$ cat src/rtl/vblank_scheduler.sv
// Frame-synchronous update scheduler: one round of grants per vertical sync, 4 requesters.
// Define VBLANK_SCHED_RR_EN to rotate the first-served requester each frame (default: fixed 0..3).
module vblank_scheduler #(
  parameter int unsigned SLOT_MAX  = 4096,  // must be >= 2
  parameter logic        VS_ACTIVE = 1'b0
) (
  input  logic        clk_vga,
  input  logic        rst,
  input  logic        vga_vs,
  input  logic        vga_blank_n,
  input  logic        enable,
  input  logic [3:0]  req,
  input  logic [3:0]  done,
  input  logic        clr_flags,
  output logic [3:0]  gnt,
  output logic        frame_tick,
  output logic        busy,
  output logic [15:0] frame_cnt,
  output logic        overrun,
  output logic [3:0]  timeout_flags
);

  localparam int unsigned SlotW = (SLOT_MAX > 1) ? $clog2(SLOT_MAX) : 1;
  localparam logic [SlotW-1:0] SlotLast = SlotW'(SLOT_MAX - 1);

  typedef enum logic [1:0] {StIdle, StScan, StGrant} state_e;

  state_e           state_q, state_d;
  logic [1:0]       idx_q, idx_d;
  logic [2:0]       visited_q, visited_d;
  logic [2:0]       visited_inc;
  logic [SlotW-1:0] slot_q, slot_d;
  logic [3:0]       gnt_q, gnt_d;
  logic             overrun_q, overrun_d;
  logic [3:0]       tflags_q, tflags_d;
  logic             vs_q, vs_prev_q;
  logic             tick_q, tick_d;
  logic [15:0]      fcnt_q;
  logic [1:0]       start_idx;

  // Tick follows the first registered sample at the active level.
  assign tick_d = (vs_q == VS_ACTIVE) && (vs_prev_q != VS_ACTIVE);

  always_ff @(posedge clk_vga) begin
    if (rst) begin
      vs_q      <= ~VS_ACTIVE;
      vs_prev_q <= ~VS_ACTIVE;
      tick_q    <= 1'b0;
      fcnt_q    <= 16'd0;
    end else begin
      vs_q      <= vga_vs;
      vs_prev_q <= vs_q;
      tick_q    <= tick_d;
      if (tick_d) begin
        fcnt_q <= fcnt_q + 16'd1;
      end
    end
  end

`ifdef VBLANK_SCHED_RR_EN
  // frame_cnt already holds the post-increment value during the tick cycle.
  assign start_idx = fcnt_q[1:0];
`else
  assign start_idx = 2'd0;
`endif

  assign visited_inc = visited_q + 3'd1;

  always_comb begin
    state_d   = state_q;
    idx_d     = idx_q;
    visited_d = visited_q;
    slot_d    = slot_q;
    gnt_d     = gnt_q;
    overrun_d = clr_flags ? 1'b0 : overrun_q;
    tflags_d  = clr_flags ? 4'd0 : tflags_q;

    if (tick_q && (state_q != StIdle)) begin
      overrun_d = 1'b1;
    end

    unique case (state_q)
      StIdle: begin
        if (tick_q && enable) begin
          state_d   = StScan;
          idx_d     = start_idx;
          visited_d = 3'd0;
        end
      end

      StScan: begin
        if (req[idx_q]) begin
          state_d = StGrant;
          gnt_d   = 4'b0001 << idx_q;
          slot_d  = '0;
        end else begin
          idx_d     = idx_q + 2'd1;
          visited_d = visited_inc;
          if (visited_inc == 3'd4) begin
            state_d = StIdle;
          end
        end
      end

      StGrant: begin
        slot_d = slot_q + SlotW'(1);
        if (vga_blank_n) begin
          // Visible region reached mid-grant: abandon the rest of the round.
          gnt_d     = 4'd0;
          overrun_d = 1'b1;
          state_d   = StIdle;
        end else if (done[idx_q] || (slot_q == SlotLast)) begin
          if (!done[idx_q]) begin
            tflags_d[idx_q] = 1'b1;
          end
          gnt_d     = 4'd0;
          idx_d     = idx_q + 2'd1;
          visited_d = visited_inc;
          state_d   = (visited_inc == 3'd4) ? StIdle : StScan;
        end
      end

      default: begin
        state_d = StIdle;
        gnt_d   = 4'd0;
      end
    endcase
  end

  always_ff @(posedge clk_vga) begin
    if (rst) begin
      state_q   <= StIdle;
      idx_q     <= 2'd0;
      visited_q <= 3'd0;
      slot_q    <= '0;
      gnt_q     <= 4'd0;
      overrun_q <= 1'b0;
      tflags_q  <= 4'd0;
    end else begin
      state_q   <= state_d;
      idx_q     <= idx_d;
      visited_q <= visited_d;
      slot_q    <= slot_d;
      gnt_q     <= gnt_d;
      overrun_q <= overrun_d;
      tflags_q  <= tflags_d;
    end
  end

  assign gnt           = gnt_q;
  assign frame_tick    = tick_q;
  assign busy          = (state_q != StIdle);
  assign frame_cnt     = fcnt_q;
  assign overrun       = overrun_q;
  assign timeout_flags = tflags_q;

endmodule

$ cat config.mk
export PLATFORM = ihp-sg13g2
export DESIGN_NAME = vblank_scheduler
export DESIGN_NICKNAME = d
export VERILOG_FILES = /design/src/rtl/vblank_scheduler.sv
export SDC_FILE = /design/constraint.sdc
export NUM_CORES = 1
export LEC_CHECK = 0
export BUFFER_PORTS_ARGS = -buffer_cell sg13g2_buf_1
export CAP_MARGIN = 20
export CORE_ASPECT_RATIO = 1.4
export CORE_MARGIN = 20
export CORE_UTILIZATION = 61
export CTS_CLUSTER_SIZE = 8
export DETAILED_ROUTE_END_ITERATION = 7
export PLACE_DENSITY = 0.89
export SLEW_MARGIN = 20
export SYNTH_ARGS = -nofsm -noshare
export SYNTH_HDL_FRONTEND = slang
export SYNTH_SLANG_ARGS = --single-unit
$ cat constraint.sdc
create_clock -name clk_vga -period 3.25 [get_ports clk_vga]
set_input_delay 0.1625 -clock clk_vga [delete_from_list [all_inputs] [get_ports clk_vga]]
set_output_delay 0.1625 -clock clk_vga [all_outputs]
set_load 0.03 [all_outputs]
==> impl_metrics.ini, run 1 <==
[synthesis]
ys_top_cells_by_count = dfrbpq_1, nor2_1, a21oi_1
netlist_top_cells_area = dfrbpq_1, a21oi_1, nor2_1
synth.avg_cell_area_sq_um = 16.6
ys_ff_latch = 47
yosysWarnings = 1
syn_inst = 278
yosysMostFrequentCell = dfrbpq_1
synth.top_cell.area_share = 0.499
seq_area_frac_synth = 0.499
yosysTopAreaCell = dfrbpq_1
ys_types = 32
ys.flop_type = dfrbpq_1
synth.cell_area_sq_um = 4620

[pwr]
switchingPower_uw = 148
switching_share = 0.142
clkPwrFrac = 0.215
cellLeakagePower_nw = 135
p_seq_frac = 0.751
ir_worst_vdd_v = 0.00272
power.density_nw_per_um2 = 196
power.total_mw = 1.04
power.internal_uw = 896
comb_power_share = 0.034

[layout]
antennaDiodeCount = 0
fin_area_sq_um = 5340
fillerInstances = 328
utilization = 0.744
ff_latch_area_sq_um = 2300
drive_above_1_share = 0.0348
multiInputGateArea_sq_um = 2110
synthToLayoutAreaGrowth_pct = 15.6
final_nets = 389

[worst_setup_path]
crit_start = idx_q[1]
worstReg2RegStart = idx_q[1]
r2r-end = gnt[3]
critPathMaxFanout = 7
reg2reg_depth = 6
cp-end-kind = register
start_kind = register
ff2ff_setup_slack_ns = 1.71
critical_path_class = register to register
crit_required_ns = 3.36
crit_end = gnt[3]
arrival_ns = 1.65

[sta]
final-hold-violation-count = 0
setup_tns_ns = 0
holdWs_ns = 0.100
period_minus_slack_ns = 1.54
fmax_mhz = 651
slew_headroom = 0.878
drv_fanout = 0
finalSetupViolations = 0
rsz0062_at_grt = false
drv_slew = 0
worst_clock_skew_ns = 0.00845
tightestPinTransition_ns = 0.305
fin_crit_sh = 0.473

[route]
firstDrtPassIters = 4
wirelength_mm = 8.17
drt_iter0_markers = 114
num_vias = 2194
drc = 0
wl_metal3_mm = 3.15
wl_metal4_um = 411
wl_metal2_mm = 4.59
wl_per_cell_um = 21.8
ant_nets = 0
viasPerCell = 5.87

[clock_tree]
cts_resized = 0
h-tree-depth = 3
cts_made_buffers = 9
cts.sinks = 47
clock_latency_ns = 0.23
clk_pin_slew_ns = 0.05
cts_tree = built
clock_path_buffers = 2
cts-root-buf = buf_4
ctsHoldBuffers = 0
postCtsSetupBuffers = 0

[floorplan]
ios = 41
die_area_sq_um = 16200
core-area_sq_um = 7170
floorplan.initialDensity = 0.644
die_y_um = 143
rows = 26
tapCellCount = 0
die_w_um = 114

[placed_design]
dp_hpwl_mm = 6.48
placed_area_sq_um = 5200
place.gp.congestion = 0.502
port-buffer-count = 40

[global_route]
grt_pass1_wl_mm = 13.0
grt_max_degree = 9
first_global_vias = 2110
antenna_found_initial = 0
grt_overflow = 0
grt_util_all_layers = 0.0726

[min_path]
min-delay-path-class = primary input to register
min_from = vga_vs

[flow_run]
drv_cap = 0

[run_status]
outcome = complete, no violations
cell usage in the layout (no fill, tap or decap), drive strengths merged:
| cell type | Yosys | layout |
|---|---|---|
| a21oi | 28 | 28 |
| nand4 | 8 | 8 |
| and2 | 3 | 3 |
| a21o | 5 | 5 |
| buf | 13 | 62 |
| nand3b | 5 | 5 |
| nand2b | 9 | 9 |
| mux2 | 5 | 5 |
| nor2 | 35 | 35 |
| or2 | 4 | 4 |
| nand2 | 20 | 20 |
| or4 | 5 | 5 |
| a22oi | 2 | 2 |
| or3 | 3 | 3 |
| inv | 12 | 13 |
| dfrbpq | 47 | 47 |
| and3 | 3 | 3 |
| mux4 | 2 | 2 |
| xor2 | 6 | 6 |
| and4 | 4 | 4 |
| nor2b | 7 | 7 |
| nand3 | 11 | 11 |
| o21ai | 12 | 12 |
| nor3 | 11 | 11 |
| tiehi | 1 | 47 |
| a221oi | 1 | 1 |
| nor4 | 6 | 6 |
| xnor2 | 10 | 10 |
how the worst min path moves through the flow:
stage	endpoint	depth (start not counted)
floorplan	vs_q	1
finish	vs_q	2
CTS	vs_q	2
detailed placement	gnt[2]	2
global placement	timeout_flags[1]	2
global route	vs_q	2
area by class of cell:
| class | count | share of cell area |
|---|---|---|
| timing repair buffer | 53 | 0.0721 |
| sequential | 47 | 0.431 |
| multi-input combinational | 205 | 0.395 |
| clock buffer | 9 | 0.0245 |
| clock inverter | 1 | 0.00102 |
| tie | 47 | 0.0639 |
| inverter | 12 | 0.0122 |
critical path: stages (launching register included):
cell,delay [ns]
dfrbpq_1,0.23
buf_1,0.17
mux4_1,0.29
or3_1,0.16
o21ai_1,0.27
mux2_1,0.23
nor2b_2,0.08
state kept, by name (all words and copies together) (netlist names), 2 cells and up:
signal,count
timeout_flags,4
frame_cnt,16
slot_q,12
gnt,4
state_q,2
visited_q,3
idx_q,2
stage by stage:
| stage | cells | setup slack (ns) |
|---|---|---|
| after CTS | 374 | 1.74 |
| final | 374 | 1.71 |
| after global routing | 374 | 1.65 |
| after global placement | 364 | 1.79 |
| after detailed placement | 364 | 1.75 |
| after floorplan | 324 | 1.95 |
power by group through the flow:
| stage | clock [mW] | sequential, mW | combinational (mW) |
|---|---|---|---|
| after floorplan | 0 | 0.796 | 0.0224 |
| after global placement | 0 | 0.794 | 0.0339 |
| after detailed placement | 0 | 0.794 | 0.0345 |
| after CTS | 0.232 | 0.783 | 0.0347 |
| after global routing | 0.253 | 0.783 | 0.0399 |
| final | 0.224 | 0.784 | 0.0359 |
kinds of logic (layout without fill, tap and decap cells):
kind of cell | count (synthesis) | in the layout | synth area share
buf+inv | 25 | 75 | 0.0436
xor+xnor | 16 | 16 | 0.0503
other cells | 1 | 47 | 0.00157
simple gates | 134 | 134 | 0.270
compound gates | 48 | 48 | 0.100
mux | 7 | 7 | 0.0361
flops | 47 | 47 | 0.499
metal layers:
layer | global-route usage | vias up | part of all wire
Metal5 | 0 | - | 0.0018
Metal4 | 0.00150 | 3 | 0.050
Metal3 | 0.0959 | 69 | 0.39
Metal2 | 0.208 | 970 | 0.56
Metal1 | - | 1152 | -
(Power assumes the default switching activity.)
==> run 2, diff against run 1 <==
- ABC_AREA: unset -> 1
- CORE_UTILIZATION: 61 -> 56
- PLACE_DENSITY: 0.89 -> 0.84
- clock period: 3.25 -> 1.42 ns (I/O delays scaled with it)
==> run 2 against run 1 <==
Effect of this change: via count rose by 0.82%; critical endpoint is now visited_q[2]; clock power rose to 2.6 times the previous value; synthesized area fell by 5.5%; routed wire length fell by 2.2%; first-iteration DRC count rose by 50%; die area rose by 2.0%.
==> impl_metrics.ini, run 2 <==
[synthesis]
yosysMostFrequentCell = nand2_1
synth.top_cell.area_share = 0.527
yosysWarnings = 1
netlist_top_cells_area = dfrbpq_1, nand2_1, nor2_1
ys.flop_type = dfrbpq_1
synth.cell_area_sq_um = 4370
ys_types = 23
ys_top_cells_by_count = nand2_1, dfrbpq_1, inv_1, nor2_1, nor3_1
syn_inst = 298
synth.avg_cell_area_sq_um = 14.6
seq_area_frac_synth = 0.527
yosysTopAreaCell = dfrbpq_1
ys_ff_latch = 47

[worst_setup_path]
arrival_ns = 1.49
cp_cell_sequence = inv_2 -> nor3_2 -> nand4_1 -> nor3_2 -> nand4_1 -> nand2_1 -> nand2_2 -> nand2_2 -> nand2_2 -> nand2_1 -> nor2b_2
slowest_delay_ns = 0.21
critical_path_class = register to register
cp_slowest_cell = dfrbpq_1
start_kind = register
crit_top_cell = nand2_2
critPathMaxFanout = 6
ff2ff_setup_slack_ns = 0.04
crit_required_ns = 1.53
cp-end-kind = register

[sta]
rsz0062_at_grt = true
period_minus_slack_ns = 1.38
slew_headroom = 0.913
worst_clock_skew_ns = 0.00761
fin_crit_sh = 0.975
setup_tns_ns = 0
tightestPinTransition_ns = 0.218
holdWs_ns = 0.102
final-hold-violation-count = 0
drv_fanout = 0
finalSetupViolations = 0
fin_ws_ns = 0.0355
fmax_mhz = 722
drv_slew = 0

[layout]
fillerInstances = 330
antennaDiodeCount = 0
mostFrequentLayoutCells = buf_1, nand2_1, tiehi, dfrbpq_1, inv_1
final_nets = 441
largest_reg_flops = 16
synthToLayoutAreaGrowth_pct = 25.6
drive_above_1_share = 0.0949
final_common_cell = buf_1

[pwr]
p_seq_frac = 0.617
switchingPower_uw = 732
comb_power_share = 0.205
power.density_nw_per_um2 = 584
switching_share = 0.229
power.internal_mw = 2.47
clkPwrFrac = 0.179
ir_worst_vdd_v = 0.00832
cellLeakagePower_nw = 138
power.total_mw = 3.20

[floorplan]
die_w_um = 115
tapCellCount = 0
die_y_um = 144
floorplan.initialDensity = 0.597
core-area_sq_um = 7310
rows = 26
die_area_sq_um = 16600
ios = 41

[clock_tree]
h-tree-depth = 3
cts.sinks = 47
cts_tree = built
cts_made_buffers = 9
cts-root-buf = buf_4
clock_path_buffers = 2
clk_pin_slew_ns = 0.05
clock_latency_ns = 0.23

[route]
drc = 0
firstDrtPassIters = 4
wirelength_mm = 7.99
drt_iter0_markers = 171
viasPerCell = 5.12
num_vias = 2212
wl_per_cell_um = 18.5
ant_nets = 0

[global_route]
first_global_vias = 2061
grt_max_degree = 9
antenna_found_initial = 0
grt_overflow = 0
grt_pass1_wl_mm = 12.2
grt_util_all_layers = 0.0662

[placed_design]
place_ws_ns = 0.00858
place.gp.congestion = 0.513
port-buffer-count = 40
dp_hpwl_mm = 6.21

[run_status]
outcome = complete, no violations

[min_path]
min-delay-path-class = primary input to register

[flow_run]
drv_cap = 0
[run 2: cell types whose count changed in the layout (fill, tap and decap cells not counted), sizes merged, moves of 10 or more]
cell   delta
a21oi    -13
xnor2    -10
inv      +29
nand2    +45
buf      +31
nor3     +15
[run 2: layout make-up]
cell class	count	area (sq um)	area share
multi-input cells	202	1820	0.332
inverters	41	229	0.0417
flip-flops and latches	47	2310	0.422
clock buffers	15	174	0.0318
clock inverters	1	5.44	0.000993
tie cells	47	341	0.0622
repair buffers	79	601	0.110
[run 2: worst paths after layout]
path,endpoint,cells after the start,startpoint
max,visited_q[2],11,slot_q[2]
min,timeout_flags[1],4,clr_flags
max reg2reg,visited_q[2],11,slot_q[2]
min reg2reg,vs_prev_q,1,vs_q
[run 2: cells by family (layout without fill, tap and decap cells)]
logic type / after synthesis / after routing / share of synthesized area
flops: 47 / 47 / 0.527
buf+inv: 48 / 136 / 0.0632
simple gates: 165 / 165 / 0.317
other cells: 1 / 47 / 0.00166
compound gates: 37 / 37 / 0.0906
[run 2: power by group through the flow]
stage | Clock, mW | Combinational (mW) | Sequential, mW
finish | 0.572 | 0.655 | 1.98
global route | 0.638 | 0.716 | 1.98
CTS | 0.591 | 0.599 | 1.97
detailed placement | 0 | 0.594 | 2.00
global placement | 0 | 0.580 | 2.00
floorplan | 0 | 0.390 | 2.04
[run 2: critical path: cells and delay by family, from the launching register on]
family | cells | cell delay [ns]
and+or+nand+nor | 10 | 1.03
DFF | 1 | 0.21
buffers and inverters | 1 | 0.05
[run 2: stage by stage]
| stage | cell area, sq um | std cells | util |
|---|---|---|---|
| 3_3_place_gp | 5130 | 401 | 0.702 |
| 6_report | 5480 | 432 | 0.750 |
| 2_1_floorplan | 4700 | 344 | - |
| 5_1_grt | 5480 | 432 | 0.750 |
| 3_5_place_dp | 5130 | 401 | 0.702 |
| 4_1_cts | 5340 | 419 | 0.730 |
[run 2: repair_timing]
action | in CTS | in global routing
pin swaps | 0 | 4
endpoints found under the hold margin | 1 | 0
cloned | 0 | 0
resized for setup | 0 | 15
setup buffers | 1 | 14
hold buffers | 1 | 0
setup endpoints to repair | 1 | 18
[run 2: layer usage]
layer	wire [um]	share of wire	track usage
Metal2	4820	0.60	0.184
Metal5	0	0	0
Metal4	241	0.030	0
Metal3	2930	0.37	0.0896
==> run 3, diff against run 2 <==
- clock period: 1.42 -> 1.5 ns (I/O delays scaled with it)
==> run 3 against run 2 <==
Effect of this change: worst setup slack worse by 0.0082 ns; total power down 9.1%; first-iteration DRC count down 43%; count of clock-buffer cells in the layout down 6; clock power down 16%; combinational power down 15%; hold slack better by 0.0022 ns; via count down 5.4%; core utilization down 2.6 points; critical path type unchanged; critical endpoint is now frame_cnt[15].
==> impl_metrics.ini, run 3 (synthesis gave the netlist of run 2 again) <==
[route]
viasPerCell = 5.10
firstDrtPassIters = 4
wl_per_cell_um = 17.7
drt_iter0_markers = 97
num_vias = 2092
wirelength_mm = 7.25
ant_nets = 0
drc = 0

[clock_tree]
h-tree-depth = 3
clock_latency_ns = 0.23
clock_path_buffers = 2
cts-root-buf = buf_4
cts_made_buffers = 9
cts.sinks = 47
clk_pin_slew_ns = 0.05
cts_tree = built

[sta]
period_minus_slack_ns = 1.47
drv_fanout = 0
fmax_mhz = 679
drv_slew = 0
slew_headroom = 0.897
tightestPinTransition_ns = 0.259
finalSetupViolations = 0
worst_clock_skew_ns = 0.00469
fin_crit_sh = 0.982
rsz0062_at_grt = true
setup_tns_ns = 0
final-hold-violation-count = 0
fin_ws_ns = 0.0273

[global_route]
grt_util_all_layers = 0.0629
use_metal4 = 0
antenna_found_initial = 0
grt_overflow = 0
grt_pass1_wl_mm = 11.7
first_global_vias = 2056
grt_max_degree = 9
grt.metal2_usage = 0.171
grt_use_metal3 = 0.0878
grt.busiest_layer = Metal2

[floorplan]
tapCellCount = 0
core-area_sq_um = 7310
die_y_um = 144
floorplan.initialDensity = 0.597
rows = 26
die_w_um = 115
die_area_sq_um = 16600
ios = 41

[pwr]
power.density_nw_per_um2 = 550
cellLeakagePower_nw = 146
ir_worst_vdd_v = 0.00700

[layout]
synthToLayoutAreaGrowth_pct = 21.2
antennaDiodeCount = 0
multiInputGateArea_sq_um = 1790
fillerInstances = 348
drive_above_1_share = 0.0756
largest_reg_flops = 16
final_nets = 425
mostFrequentLayoutCells = nand2_1, buf_1, tiehi, dfrbpq_1, inv_1
ff_latch_area_sq_um = 2310

[run_status]
outcome = complete, no violations

[placed_design]
place_ws_ns = 0.0355
place.gp.congestion = 0.513
dp_hpwl_mm = 5.72
port-buffer-count = 40

[worst_setup_path]
start_kind = register
critical_path_class = register to register
arrival_ns = 1.59
crit_required_ns = 1.62
critPathMaxFanout = 4
cp-end-kind = register
cp_slowest_cell = dfrbpq_2
slowest_delay_ns = 0.21
cp_cell_sequence = nand3_1 -> nor2b_2 -> nand4_1 -> nor3_2 -> nand4_1 -> nor3_2 -> nand3_1 -> nand2b_2 -> nor2b_2

[flow_run]
drv_cap = 0

[min_path]
min-delay-path-class = primary input to register
==> run 3: report_power, final <==
part           switching (mW)  internal [mW]
clock network           0.259          0.222
registers              0.0408           1.83
logic                   0.351          0.205
==> run 3: layer usage <==
metal,share of wire,wire (um)
Metal2,0.58,4220
Metal5,0,0
Metal4,0.030,214
Metal3,0.39,2820
==> run 3: timing repair <==
item / 4_1_cts / 5_1_grt
gates resized for setup: 0 / 8
endpoints found under the hold margin: 1 / 0
endpoints found under the setup margin: 0 / 13
hold buffers: 1 / 0
setup buffers: 0 / 9
==> run 3: final cells by class <==
| class | instances | share of cell area |
|---|---|---|
| Sequential cell | 47 | 0.437 |
| Multi-Input combinational cell | 202 | 0.339 |
| Timing Repair Buffer | 63 | 0.0916 |
| Tie cell | 47 | 0.0645 |
| Inverter | 41 | 0.0425 |
| Clock buffer | 9 | 0.0247 |
| Clock inverter | 1 | 0.00103 |
==> run 3: final timing paths <==
| kind | startpoint | end | slack (ns) | depth (start not counted) |
|---|---|---|---|---|
| worst max register to register | frame_cnt[0] | frame_cnt[15] | 0.03 | 9 |
| worst min register to register | slot_q[0] | slot_q[0] | 0.30 | 1 |
| worst max-delay path | frame_cnt[0] | frame_cnt[15] | 0.03 | 9 |
| worst min-delay path | clr_flags | timeout_flags[3] | 0.10 | 4 |
==> run 3: critical path, delay by kind of cell, from the launching register on <==
kind	cells	cell delay, ns
flip-flops	1	0.21
AND/OR/NAND/NOR	9	1.14
==> run 3: through the flow <==
step	hold WS, ns	utilization	cell area [sq um]	total power, mW	std cells
after floorplan	0.172	-	4700	2.30	344
after global placement	0.234	0.691	5050	2.43	390
after detailed placement	0.237	0.691	5050	2.45	390
after CTS	0.0906	0.711	5200	2.93	401
after global routing	0.0974	0.724	5290	3.06	410
final	0.104	0.724	5290	2.91	410
